<file path="src/rtl/timer_device_if.sv">
// Bridge-side register port of the timer: word address, write data, write
// enable, combinational read data and the interrupt request line.
interface timer_device_if;
    logic [31:2] Addr;
    logic [31:0] WData;
    logic        WE;
    logic [31:0] RData;
    logic        IRQ;

    // Bridge side drives the access, the timer returns data and interrupt.
    modport master (output Addr, WData, WE, input RData, IRQ);
    modport slave  (input Addr, WData, WE, output RData, IRQ);
endinterface

</file>
<file path="src/rtl/timer_device.sv">
// Programmable 32-bit down-counter with one-shot (mode 0) and auto-reload
// (mode 1) operation, register access through the bridge port and a
// maskable interrupt request.
//
// Bus protocol: there is no valid/ready pair. A write is accepted on every
// rising clk edge where WE=1 and lands in the register selected by
// Addr[3:2]. RData is a pure function of Addr[3:2] and the current register
// contents, so a read completes in the same cycle with no side effects.
module timer_device #(
    parameter logic [31:0] RESET_PRESET = 32'h0
) (
    input  logic             clk,
    input  logic             reset,
    timer_device_if.slave    bus,
    output logic [1:0]       dbg_state
);

    typedef enum logic [1:0] {
        IDLE = 2'd0,
        CNT  = 2'd1,
        INT  = 2'd2
    } state_t;

    localparam logic [1:0] SEL_CTRL   = 2'd0;
    localparam logic [1:0] SEL_PRESET = 2'd1;
    localparam logic [1:0] SEL_COUNT  = 2'd2;

    state_t      state, state_n;
    logic [3:0]  ctrl, ctrl_n;       // [0] EN, [2:1] MODE, [3] IM
    logic [31:0] preset, preset_n;
    logic [31:0] count, count_n;
    logic        irq_flag, irq_flag_n;

    logic        en;
    logic        periodic;
    logic        ctrl_wr;

    // Only Addr[3:2] selects a register; the rest of the word address is
    // already qualified by the bridge.
    logic        unused_addr;
    assign unused_addr = ^bus.Addr[31:4];

    assign en       = ctrl[0];
    assign periodic = (ctrl[2:1] == 2'b01);
    assign ctrl_wr  = bus.WE && (bus.Addr[3:2] == SEL_CTRL);

    // Register update: synchronous active-low reset, otherwise take next values.
    always_ff @(posedge clk) begin
        if (!reset) begin
            state    <= IDLE;
            ctrl     <= 4'h0;
            preset   <= RESET_PRESET;
            count    <= 32'h0;
            irq_flag <= 1'b0;
        end else begin
            state    <= state_n;
            ctrl     <= ctrl_n;
            preset   <= preset_n;
            count    <= count_n;
            irq_flag <= irq_flag_n;
        end
    end

    // Counter FSM and register writes; a CPU write overrides the FSM's own
    // updates of CTRL and irq_flag on the same edge.
    always_comb begin
        state_n    = state;
        ctrl_n     = ctrl;
        preset_n   = preset;
        count_n    = count;
        irq_flag_n = irq_flag;

        case (state)
            IDLE: begin
                if (en) begin
                    count_n = preset;
                    state_n = CNT;
                end
            end
            CNT: begin
                if (!en) begin
                    state_n = IDLE;
                end else if (count > 32'd1) begin
                    count_n = count - 32'd1;
                end else begin
                    // Terminal count; 0 and 1 both expire so COUNT never wraps.
                    count_n    = 32'h0;
                    irq_flag_n = 1'b1;
                    state_n    = INT;
                end
            end
            INT: begin
                if (periodic) begin
                    // Leave EN set so IDLE reloads on the next edge.
                    irq_flag_n = 1'b0;
                end else begin
                    ctrl_n[0] = 1'b0;
                end
                state_n = IDLE;
            end
            default: begin
                state_n = IDLE;
            end
        endcase

        if (ctrl_wr) begin
            ctrl_n = bus.WData[3:0];
            // A CTRL write acknowledges the interrupt, except a write that
            // flips IM: masking or unmasking leaves a pending flag in place.
            if (bus.WData[3] == ctrl[3]) begin
                irq_flag_n = 1'b0;
            end
        end
        if (bus.WE && (bus.Addr[3:2] == SEL_PRESET)) begin
            preset_n = bus.WData;
        end
    end

    // Read mux; COUNT is read-only and offset 3 reads as zero.
    always_comb begin
        bus.RData = 32'h0;
        case (bus.Addr[3:2])
            SEL_CTRL:   bus.RData = {28'h0, ctrl};
            SEL_PRESET: bus.RData = preset;
            SEL_COUNT:  bus.RData = count;
            default:    bus.RData = 32'h0;
        endcase
    end

    assign bus.IRQ   = ctrl[3] & irq_flag;
    assign dbg_state = state;

endmodule
</file>
<file path="src/flat_wrapper.sv">
// flat-port wrapper written by rule: the top's interface ports become plain ports
module timer_device_flat 
#(
    parameter logic [31:0] RESET_PRESET = 32'h0
)
  (clk, reset, dbg_state, bus_Addr, bus_WData, bus_WE, bus_RData, bus_IRQ);
  timer_device_if bus_i ();
  input  logic clk;
  input  logic reset;
  output logic [1:0] dbg_state;
  input wire logic [$bits(bus_i.Addr)-1:0] bus_Addr;
  input wire logic [$bits(bus_i.WData)-1:0] bus_WData;
  input wire logic [$bits(bus_i.WE)-1:0] bus_WE;
  output wire logic [$bits(bus_i.RData)-1:0] bus_RData;
  output wire logic [$bits(bus_i.IRQ)-1:0] bus_IRQ;
  assign bus_i.Addr = bus_Addr;
  assign bus_i.WData = bus_WData;
  assign bus_i.WE = bus_WE;
  assign bus_RData = bus_i.RData;
  assign bus_IRQ = bus_i.IRQ;
  timer_device #(.RESET_PRESET(RESET_PRESET)) u_core (.clk(clk), .reset(reset), .bus(bus_i), .dbg_state(dbg_state));
endmodule
</file>
<file path="config.mk">
export PLATFORM = ihp-sg13g2
export DESIGN_NAME = timer_device_flat
export DESIGN_NICKNAME = d
export VERILOG_FILES = /design/src/rtl/timer_device_if.sv /design/src/rtl/timer_device.sv /design/src/flat_wrapper.sv
export SDC_FILE = /design/constraint.sdc
export NUM_CORES = 1
export LEC_CHECK = 0
export BUFFER_PORTS_ARGS = -buffer_cell sg13g2_buf_2
export CAP_MARGIN = 20
export CORE_ASPECT_RATIO = 0.6
export CORE_UTILIZATION = 35
export DETAILED_ROUTE_END_ITERATION = 8
export SLEW_MARGIN = 25
export SYNTH_ARGS = -nofsm -noshare
export SYNTH_HDL_FRONTEND = slang
export SYNTH_SLANG_ARGS = --single-unit
</file>
<file path="constraint.sdc">
create_clock -name clk -period 1.45 [get_ports clk]
set_clock_uncertainty 0.05 [all_clocks]
set_input_delay 0.0725 -clock clk [delete_from_list [all_inputs] [get_ports clk]]
set_output_delay 0.0725 -clock clk [all_outputs]
set_load 0.05 [all_outputs]
</file>
Yosys cells after proc, flatten, opt, wreduce, memory -nomap -nowiden. Cells that the tools add are included. W data, S select, Z words.

Divide/modulo/power cells: 0. Equality and inequality tests: 10. Multipliers: 0. Mux-type cells: 18. Bitwise gates (word level): 1. Reduce and logical (&&, ||, !) cells: 9. Order comparisons: 1. $add $sub $neg: 1. Shift-type cells: 0.

Operators by type and width (number): $mux W32 (3); $pmux W32 S3 (1); $pmux W32 S2 (1); $gt A32 B1 Y1 const B (1); $sub A32 B1 Y32 const B (1); $mux W1 (8); $eq A2 B1 Y1 const B (3); $mux W2 (3); $eq A2 B2 Y1 const B (2); $logic_not A2 Y1 (2); $ne A2 B1 Y1 const B (2); $pmux W2 S2 (1); $reduce_and A2 Y1 (2); $reduce_bool A2 Y1 (2); $ne A3 B3 Y1 const B (1); $reduce_and A3 Y1 (1); $logic_and A1 B1 Y1 (2); $ne A2 B2 Y1 const B (1); $pmux W1 S2 (1); $and A1 B1 Y1 (1); $eq A1 B1 Y1 (1).

Memories: 0. Output and inout bits: 35. Latch bits: 0. Flip-flop bits (word level): 71. RAM bits: 0. Word-level logic and storage cells: 46. ROM bits: 0.

Depth between registers and ports, before layout. Gate-level depths: netlist of run 1.

Depth after elaboration: 6. Gate-level depth with buffers: 9. Mapped depth without buffers: 6.

Worst setup path before layout of run 1. Ideal clock, no wire load.

Path kind: reg2reg. Start point: reg u_core.count[0]. End point: reg u_core.count[26]. Setup time: 0.124 ns. Cell stages (with the launch flop): 9. Setup slack: 0.012 ns. Required time: 1.276 ns. Arrival time: 1.264 ns. Cells stage by stage: dfrbpq_1 buf_16 nor4_2 nand3_1 buf_4 nor4_2 mux2_1 a221oi_1 nor2_1.

Word-level cells in the longest chain between the ends: 4. Elaborated cells between the ends (all ways): 5. Those cells by class: add/sub (1); order compare (1); mux (3).

Ends and longest elaborated chain: from (decl) (line timer_device.sv:31) `logic [31:0] count, count_n;`; from (signal assigned) (line timer_device.sv:59) `count <= count_n;`; $sub A32 B1 Y32 or $gt A32 B1 Y1 (tied branches) (line timer_device.sv:84, timer_device.sv:83); $mux W32 (*) (line timer_device.sv:83) `end else if (count > 32'd1) begin`; $mux W32 (*) (line timer_device.sv:81) `if (!en) begin`; $pmux W32 S2 (*) (line timer_device.sv:73) `case (state)`.

Mark *: on every way between the ends. The rest lies on a longest branch, timed or not. The select of a mux whose other input is x is not followed. A chain may end at the register's enable or synchronous reset.

Final worst setup path of run 1.
Start point: reg u_core.count[26]. End point: reg u_core.count[15].

Word-level cells in the longest chain between the ends: 4.

Ends and longest elaborated chain (line): $gt A32 B1 Y1 (timer_device.sv:83); $mux W32 (timer_device.sv:83); $mux W32 (timer_device.sv:81); $pmux W32 S2 (timer_device.sv:73).

No other way between the ends. The select of a mux whose other input is x is not followed.

==> impl_metrics.csv, run 1 <==
group,metric,value,unit
status,status,"complete, but fails checks",
status,violations,"fanout limit, setup timing",
timing,drv_fanout,1,
layout,utilization,0.492,
timing,rsz0062_at_grt,"yes",
floorplan,io_pins,100,
setup_path,max_stage_delay,0.19,ns
timing,drv_slew,0,
global_routing,grt_overflow,0,
yosys,ys_types,37,
hold_path,hp-class,"in -> reg",
yosys,seq_area_frac_synth,0.423,
setup_path,end_kind,"flop",
layout,diodes,0,
yosys,ys_warn_count,1,
clocking,clock_latency,0.30,ns
setup_path,critPathMaxFanout,5,
global_routing,grt_pass1_vias,5091,
route,avgRoutedWirePerCell,25.4,um
power,leakage,797,nW
placed_design,place.gp.congestion,0.492,
yosys,synth_common_cells,"dfrbpq_1 (71), a21oi_1 (66), a22oi_1 (49)",
floorplan,floorplan.initialDensity,0.356,
setup_path,criticalPathCategory,"reg -> reg",
yosys,synth.top_cells.by_area,"dfrbpq_1 (42%), a21oi_1 (7.3%), a22oi_1 (6.5%)",
timing,fmax,0.664,GHz
global_routing,grt_max_degree,17,
route,drc,0,
setup_path,path_common_cell,"buf_2",
clocking,cts_buffers,17,
clocking,root_buffer,"buf_8",
floorplan,taps,0,
timing,hold_viol,0,
floorplan,die_w,233,um
yosys,synthFlopType,"dfrbpq_1",
clocking,clk_pin_slew,0.03,ns
floorplan,coreArea,23100,um^2
floorplan,core.rowCount,31,
route,via_per_inst,5.71,
timing,finalSetupViolCount,20,
yosys,synthCells,555,
setup_path,cp.arrival,1.62,ns
setup_path,start_kind,"flop",
clocking,clock_sinks,71,
yosys,synth.largest_area_cell,"dfrbpq_1",
placed_design,dp_slack,-0.124,ns
placed_design,dp_cells,770,
placed_design,port_buffers,71,
setup_path,reg2reg_depth,10,
setup_path,worstPathRequired,1.56,ns
layout,drive_gt1_frac,0.183,
layout,nFillCells,1406,
global_routing,grt_pass1_wl,33400,um
yosys,synth_top_area_frac,0.423,
job,drv_cap,0,
route,wl,21400,um
setup_path,crit_chain,"nor4_2 -> buf_2 -> nand4_1 -> buf_2 -> nor3_2 -> buf_2 -> buf_8 -> nor4_2 -> o21ai_1 -> a21oi_1",
route,postRouteAntennaNets,0,
layout,finalNonFillerCells,842,
yosys,synth.avg_cell_area,14.8,um^2
hold_path,holdPathStages,5,
timing,setup_tns,-0.357,ns
timing,slew_headroom,0.905,
clocking,htreeDepth,4,
layout,synthToLayoutAreaGrowth,38.3,%
global_routing,grt_use_total,0.0801,
setup_path,critical-path-slowest-cell,"dfrbpq_2",
route,vias,4806,
yosys,synth_seq_cells,71,
clocking,cts_tree,"done",
yosys,syn_area,8220,um^2
clocking,clockBufferDepth,2,
floorplan,die_h,154,um
timing,finalCritPeriodShare,1.04,
power,vdd_ir_drop_max,0.0137,V
timing,period_needed,1.51,ns
layout,num-nets-final,900,
route,first_iter_violations,288,
timing,worst_slew_pin_slew,0.238,ns
timing,fin_ws,-0.0571,ns
floorplan,dieArea,35800,um^2
route,dr.pass1.iters,4,
yosys,yosysMostFrequentCell,"dfrbpq_1",
placed_design,dp_hpwl,16800,um
global_routing,antenna_found_initial,0,
power,p_per_area,498,nW/um^2
==> report_power, final <==
part	switching [mW]	total, mW	internal [mW]
Clock	0.717	2.39	1.67
Combinational	0.301	0.561	0.260
Sequential	0.0206	2.72	2.70
Total	1.04	5.67	4.63
==> kinds of logic after synthesis <==
| logic type | count (synthesis) | share of synthesized area |
|---|---|---|
| AND/OR/NAND/NOR | 218 | 0.251 |
| multiplexers | 4 | 0.00883 |
| XOR/XNOR | 2 | 0.00353 |
| AO/OA/AOI/OAI | 165 | 0.198 |
| other | 1 | 0.000883 |
| buffers and inverters | 94 | 0.115 |
| flip-flops | 71 | 0.423 |
==> registers in the layout, indices dropped and copies added (netlist names) <==
| name | cells |
|---|---|
| u_core.count | 32 |
| u_core.ctrl | 4 |
| u_core.dbg_state | 2 |
| u_core.irq_flag | 1 |
| u_core.preset | 32 |
==> cell type report <==
type                       instances  area (um^2)  share of cell area
multi-input combinational        389         3910               0.344
tie                               71          515              0.0453
inverter                          34          185              0.0163
timing repair buffer             251         2480               0.218
clock buffer                      17          749              0.0659
sequential                        71         3480               0.306
clock inverter                     9         49.0             0.00431
==> critical path: cells and delay by family, from the launching register on <==
kind / cells / cell delay [ns]
AOI/OAI and AO/OA: 2 / 0.22
DFF: 1 / 0.19
buffers and inverters: 4 / 0.49
and+or+nand+nor: 4 / 0.43
==> repair_timing <==
item	4_1_cts	5_1_grt
setup buffers	6	6
setup endpoints to repair	31	34
hold buffers	34	0
resized for setup	11	17
pin swaps	21	28
endpoints found under the hold margin	39	0
==> path summary, 6_finish.rpt <==
kind                           from                 to  slack (ns)
setup reg to reg   u_core.count[26]   u_core.count[15]       -0.06
hold / removal          bus_Addr[1]     u_core.ctrl[0]        0.12
hold reg to reg   u_core.preset[10]  u_core.preset[10]        0.27
setup / recovery   u_core.count[26]   u_core.count[15]       -0.06
==> stage by stage <==
step	power, mW	instance area (um^2)	hold WS [ns]
3_5_place_dp	3.18	9730	0.202
3_3_place_gp	3.17	9730	0.199
2_1_floorplan	3.05	8730	0.128
5_1_grt	5.85	11400	0.131
4_1_cts	5.67	11200	0.0823
6_report	5.67	11400	0.115
==> layer usage <==
metal   wire [um]  global-route usage  part of all wire
Metal3      10500               0.145              0.49
Metal5         34                   0            0.0016
Metal4        507            0.000124             0.024
Metal2      10300               0.178              0.48
==> cells in the final DEF, fill, tap and decap left out, types with 4 or more instances in the layout <==
cell type	instances
a221oi_1	7
buf_4	9
dfrbpq_1	70
buf_1	115
mux2_1	4
nor3_2	8
nand2_1	46
a21oi_1	64
and2_1	10
nor2b_1	22
buf_2	85
nor3_1	20
nor4_2	13
nor2_1	23
nand2b_1	8
o21ai_1	42
nand3_1	38
tiehi	71
a22oi_1	49
buf_8	9
buf_16	16
inv_1	43
and3_1	9
dlygate4sd3_1	34
Power figures use the tool's default switching activity.
==> inputs of run 2 (changes only) <==
- ABC_AREA: not set -> 1
==> run 2 against run 1 <==
Against the previous run:
- combinational power up 29%
- count of clock-buffer cells in the layout unchanged
- the flow finishes with violations (fanout limit)
- sequential cell count unchanged
- register-to-register slack better by 0.16 ns
- die area down 5.7%
- via count down 9.3%
- synthesized cell count up 4.1%
==> impl_metrics.csv, run 2 <==
group,metric,value,unit
status,status,"complete, but fails checks",
status,violations,"fanout limit",
clocking,clk_pin_slew,0.03,ns
route,vias,4359,
global_routing,grt_use_total,0.0731,
layout,drive_gt1_frac,0.148,
clocking,cts_tree,"done",
layout,top_regs,"u_core.count x32, u_core.preset x32, u_core.ctrl x4",
global_routing,antenna_found_initial,0,
yosys,ys_types,28,
yosys,synthFlopType,"dfrbpq_1",
yosys,yosys-mux-area-fraction,0,
route,via_per_inst,5.37,
timing,finalCritPeriodShare,0.931,
yosys,synth.avg_cell_area,13.2,um^2
route,dr.pass1.iters,4,
clocking,clock_sinks,71,
layout,diodes,0,
power,pwr-share-seq,0.477,
yosys,synthSimpleGateAreaFrac,0.171,
setup_path,cp.arrival,1.47,ns
floorplan,floorplan.initialDensity,0.366,
placed_design,dp_hpwl,14100,um
setup_path,end_kind,"flop",
setup_path,reg2reg_slack,0.1,ns
job,drv_cap,0,
layout,layout_common_cells,"o21ai_1 (107), a21oi_1 (103), inv_1 (92), nand2_1 (92), buf_2 (79)",
yosys,synth_comb_area_leader,"compound AO/OA/AOI/OAI gates",
setup_path,critPathMaxFanout,6,
floorplan,die_h,150,um
hold_path,hp-class,"in -> reg",
timing,hold_viol,0,
power,switchingPower,1.22,mW
global_routing,grt_pass1_wl,28700,um
power,p_per_area,572,nW/um^2
floorplan,coreArea,20900,um^2
timing,slew_headroom,0.902,
power,p_clk_frac,0.402,
setup_path,timing.rr.end,"u_core.count[31]",
yosys,synth-xor-area-share,0.0190,
yosys,synth_top_area_frac,0.455,
yosys,synthCells,578,
layout,synthToLayoutAreaGrowth,35.9,%
timing,setup_tns,0,ns
timing,fin_ws,0.0996,ns
power,vdd_ir_drop_max,0.0186,V
setup_path,start_kind,"flop",
setup_path,max_stage_delay,0.18,ns
yosys,ys_warn_count,1,
timing,fmax,0.741,GHz
floorplan,taps,0,
power,power.total,5.94,mW
layout,layout_commonest_cell,"o21ai_1",
yosys,seq_area_frac_synth,0.455,
layout,num-nets-final,870,
power,leakage,704,nW
yosys,yosysMostFrequentCell,"o21ai_1",
route,avgRoutedWirePerCell,22.4,um
floorplan,die_w,226,um
setup_path,crit_chain,"nor2_2 -> nand3_1 -> nor2_2 -> nand3_1 -> buf_2 -> nor2_2 -> nand2_2 -> o21ai_1 -> a21oi_1",
clocking,htreeDepth,4,
yosys,synth_seq_cells,71,
layout,utilization,0.498,
hold_path,hold_start,"bus_WE",
route,first_iter_violations,270,
timing,drv_fanout,1,
route,drc,0,
yosys,syn_area,7650,um^2
setup_path,criticalPathCategory,"reg -> reg",
setup_path,critical-path-slowest-cell,"dfrbpq_1",
hold_path,holdPathStages,3,
timing,finalSetupViolCount,0,
power,switching_share,0.205,
timing,period_needed,1.35,ns
yosys,synth.top_cells.by_area,"dfrbpq_1 (45%), o21ai_1 (13%), a21oi_1 (12%)",
global_routing,grt_overflow,0,
route,wl,18200,um
setup_path,worstPathRequired,1.57,ns
clocking,cts_buffers,17,
floorplan,io_pins,100,
setup_path,reg2reg_depth,9,
global_routing,grt_pass1_vias,4637,
setup_path,r2r-start,"u_core.count[1]",
floorplan,dieArea,33800,um^2
timing,drv_slew,0,
yosys,synth_common_cells,"o21ai_1 (107), a21oi_1 (103), nand2_1 (95)",
setup_path,path_common_cell,"nor2_2",
hold_path,holdPathEnd,"u_core.ctrl[2]",
clocking,clockBufferDepth,2,
floorplan,core.rowCount,29,
placed_design,dp_slack,0.0664,ns
timing,rsz0062_at_grt,"yes",
clocking,root_buffer,"buf_8",
placed_design,place.gp.congestion,0.490,
power,internal_power,4.72,mW
yosys,synth.largest_area_cell,"dfrbpq_1",
timing,worst_slew_pin_slew,0.245,ns
yosys,synth_compound_area_frac,0.256,
clocking,clock_latency,0.29,ns
route,postRouteAntennaNets,0,
placed_design,port_buffers,71,
power,comb_power_share,0.121,
timing,whs,0.0500,ns
global_routing,grt_max_degree,17,
run 2: changes by cell type in the layout (fill, tap and decap cells not counted), moves of 13 or more:
cell     change
a22oi_1     -48
nor4_2      -13
o21ai_1     +65
nor2b_1     -20
buf_1       -55
inv_1       +49
nor3_1      -16
a21oi_1     +39
nand2_1     +46
nand3_1     -21
run 2: timing repair:
action	in CTS	in global routing
endpoints found under the setup margin	0	36
hold buffers	32	0
gates resized for setup	0	7
setup buffers	0	3
endpoints found under the hold margin	37	0
run 2: cell families after synthesis:
group / Yosys count
AO/OA/AOI/OAI: 214
XOR/XNOR: 10
buffers and inverters: 120
flip-flops: 71
other: 1
AND/OR/NAND/NOR: 162
run 2: routing by layer:
metal | up-vias | share of wire | wire, um | global-route usage
Metal1 | 2342 | - | - | -
Metal2 | 1945 | 0.48 | 8810 | 0.164
Metal3 | 72 | 0.49 | 8970 | 0.130
Metal4 | 0 | 0.024 | 434 | 0.00242
Metal5 | - | 0 | 0 | 0
run 2: through the flow:
stage / instance area (um^2) / instances
floorplan: 8160 / 648
global placement: 9030 / 751
detailed placement: 9030 / 751
CTS: 10400 / 809
global route: 10400 / 812
finish: 10400 / 812
run 2: area by class of cell:
| class | instances | area [um^2] |
|---|---|---|
| tie cells | 71 | 515 |
| clock buffers | 17 | 749 |
| inverters | 85 | 466 |
| fillers | 1298 | 10500 |
| flip-flops and latches | 71 | 3480 |
| repair buffers | 173 | 1710 |
| clock inverters | 9 | 49.0 |
| multi-input cells | 386 | 3430 |
run 2: worst max-delay path by stage:
stage                startpoint                to  slack, ns  cells past startpoint
2_1_floorplan   u_core.count[0]  u_core.count[30]       0.20                     10
3_3_place_gp        bus_Addr[1]     bus_RData[31]       0.06                      8
3_5_place_dp   u_core.count[22]   u_core.count[7]       0.07                     11
4_1_cts        u_core.count[22]   u_core.count[7]       0.04                     11
5_1_grt        u_core.count[11]  u_core.count[19]     -0.004                     11
6_report        u_core.count[1]  u_core.count[31]        0.1                      9
run 2: worst max-delay path, delay by kind of cell (launching register included):
family | cells | cell delay (ns)
simple gates | 6 | 0.66
flops | 1 | 0.18
compound gates | 2 | 0.20
buf+inv | 1 | 0.13
run 2: power groups by stage:
stage / registers, mW / clock network [mW] / logic, mW
floorplan: 2.84 / 0 / 0.446
global placement: 2.85 / 0 / 0.622
detailed placement: 2.86 / 0 / 0.638
CTS: 2.84 / 2.42 / 0.697
global route: 2.84 / 2.50 / 0.797
finish: 2.84 / 2.39 / 0.722
==> inputs of run 3 (changes only) <==
- CTS_BUF_LIST: not set -> sg13g2_buf_4 sg13g2_buf_8
==> run 3 against run 2 <==
Against the previous run:
- the run still ends with fanout limit unresolved
- total power is 16% lower
- maximum frequency increased by 0.22%
- largest power group unchanged
- hold slack better by 0.067 ns
- clock power fell by 39%
- critical path type unchanged
- combinational power barely moved
- global-route usage is 0.067 points lower
- register-to-register slack barely moved
==> impl_metrics.csv, run 3 (synthesis results as in run 2) <==
group,metric,value,unit
timing,slew_headroom,0.902,
setup_path,cp_num_buf_inv,2,
route,avgRoutedWirePerCell,22.3,um
timing,finalCritPeriodShare,0.929,
timing,setup_tns,0,ns
layout,layout_commonest_cell,"o21ai_1",
hold_path,hp-class,"in -> reg",
job,drv_cap,0,
setup_path,reg2reg_slack,0.10,ns
route,first_iter_violations,275,
global_routing,antenna_found_initial,0,
setup_path,worstPathRequired,1.50,ns
power,p_clk_frac,0.291,
setup_path,end_kind,"flop",
power,internal_power,3.93,mW
global_routing,grt_pass1_vias,4631,
floorplan,core.rowCount,29,
placed_design,place.gp.congestion,0.490,
global_routing,grtUsagemetal2,0.161,
setup_path,critical-path-top-delay-family,"simple AND/OR/NAND/NOR gates",
global_routing,grt-busiest-layer,"Metal2",
route,wl,18100,um
layout,top_regs,"u_core.count x32, u_core.preset x32, u_core.ctrl x4",
hold_path,holdPathStages,3,
route,postRouteAntennaNets,0,
power,power.total,5.02,mW
status,violations,"fanout limit",
clocking,cts_tree,"done",
floorplan,io_pins,100,
clocking,clockBufferDepth,2,
power,pwr-share-seq,0.565,
floorplan,dieArea,33800,um^2
status,status,"complete, but fails checks",
layout,num-nets-final,872,
floorplan,taps,0,
setup_path,start_kind,"flop",
route,vias,4380,
global_routing,grt_pass1_wl,28500,um
floorplan,coreArea,20900,um^2
power,p_per_area,499,nW/um^2
power,switching_share,0.217,
clocking,clock_latency,0.23,ns
layout,drive_gt1_frac,0.147,
placed_design,port_buffers,71,
placed_design,dp_hpwl,14100,um
timing,drv_fanout,1,
global_routing,grt_util_metal4,0.00268,
clocking,clk_pin_slew,0.03,ns
timing,hold_viol,0,
route,drc,0,
layout,layout_common_cells,"o21ai_1 (107), a21oi_1 (103), nand2_1 (93)",
setup_path,cp.arrival,1.40,ns
timing,drv_slew,0,
clocking,clock_sinks,71,
floorplan,floorplan.initialDensity,0.366,
floorplan,die_h,150,um
setup_path,timing.rr.end,"u_core.count[12]",
global_routing,grt_use_total,0.0724,
setup_path,r2r-start,"u_core.count[11]",
layout,nFillCells,1322,
layout,diodes,0,
layout,multiInputGateArea,3420,um^2
power,vdd_ir_drop_max,0.0138,V
setup_path,critPathMaxFanout,7,
power,leakage,715,nW
clocking,root_buffer,"buf_8",
hold_path,hold_start,"bus_WE",
timing,finalSetupViolCount,0,
setup_path,crit_chain,"nor2_2 -> nand2_1 -> nor2b_2 -> nand2_1 -> nor3_2 -> nand2_2 -> nand2_2 -> inv_2 -> buf_2 -> o21ai_1 -> a21oi_1",
clocking,cts_buffers,17,
global_routing,grt_overflow,0,
timing,whs,0.117,ns
setup_path,reg2reg_depth,11,
route,dr.pass1.iters,4,
power,switchingPower,1.09,mW
setup_path,criticalPathCategory,"reg -> reg",
setup_path,critical-path-slowest-cell,"dfrbpq_1",
layout,synthToLayoutAreaGrowth,31.5,%
power,comb_power_share,0.145,
setup_path,max_stage_delay,0.22,ns
floorplan,die_w,226,um
global_routing,grt_max_degree,17,
layout,seq_area,3480,um^2
route,via_per_inst,5.38,
clocking,htreeDepth,4,
timing,period_needed,1.35,ns
hold_path,holdPathEnd,"u_core.ctrl[2]",
timing,worst_slew_pin_slew,0.246,ns
global_routing,grt_use_metal3,0.130,
timing,fmax,0.742,GHz
## run 3: cell count changes in the layout (fill, tap and decap cells not counted), sizes merged
cell  previous run  this run
buf            158       160
## run 3: power groups by stage
| stage | Sequential (mW) | Clock (mW) | Combinational (mW) |
|---|---|---|---|
| 3_5_place_dp | 2.86 | 0 | 0.638 |
| 4_1_cts | 2.83 | 1.49 | 0.696 |
| 3_3_place_gp | 2.85 | 0 | 0.622 |
| 6_report | 2.83 | 1.46 | 0.725 |
| 2_1_floorplan | 2.84 | 0 | 0.446 |
| 5_1_grt | 2.84 | 1.57 | 0.801 |
## run 3: layout make-up
class,count,area share
multi-input cells,386,0.340
repair buffers,175,0.172
inverters,85,0.0463
clock inverters,9,0.00487
tie cells,71,0.0512
clock buffers,17,0.0398
flip-flops and latches,71,0.346
## run 3: tightest hold or removal path: stages
cell and delay [ns]:
buf_2 0.07, nand2_1 0.12, a21oi_1 0.09
## run 3: stage by stage
step	instances	instance area, um^2	util	setup slack [ns]
global route	814	10100	0.482	-0.00130
CTS	809	10000	0.479	0.0443
global placement	751	9030	0.432	0.0632
detailed placement	751	9030	0.432	0.0664
floorplan	648	8160	-	0.199
finish	814	10100	0.482	0.103
## run 3: timing repair
item	in CTS	in global routing
setup endpoints to repair	0	35
setup buffers	0	5
hold endpoints to repair	33	0
gates resized for setup	0	7
hold buffers	32	0
## run 3: metal layers
metal / routed length [um] / up-vias
Metal1: - / 2344
Metal2: 8590 / 1943
Metal3: 9010 / 93
Metal4: 552 / 0
Metal5: 0 / -
## run 3: how the worst max path moves through the flow
stage / slack (ns) / end / from / cells after the start
after floorplan: 0.20 / u_core.count[30] / u_core.count[0] / 10
after CTS: 0.04 / u_core.count[12] / u_core.count[22] / 11
after detailed placement: 0.07 / u_core.count[7] / u_core.count[22] / 11
final: 0.10 / u_core.count[12] / u_core.count[11] / 11
after global placement: 0.06 / bus_RData[31] / bus_Addr[1] / 8
after global routing: -0.001 / u_core.count[14] / u_core.count[1] / 11
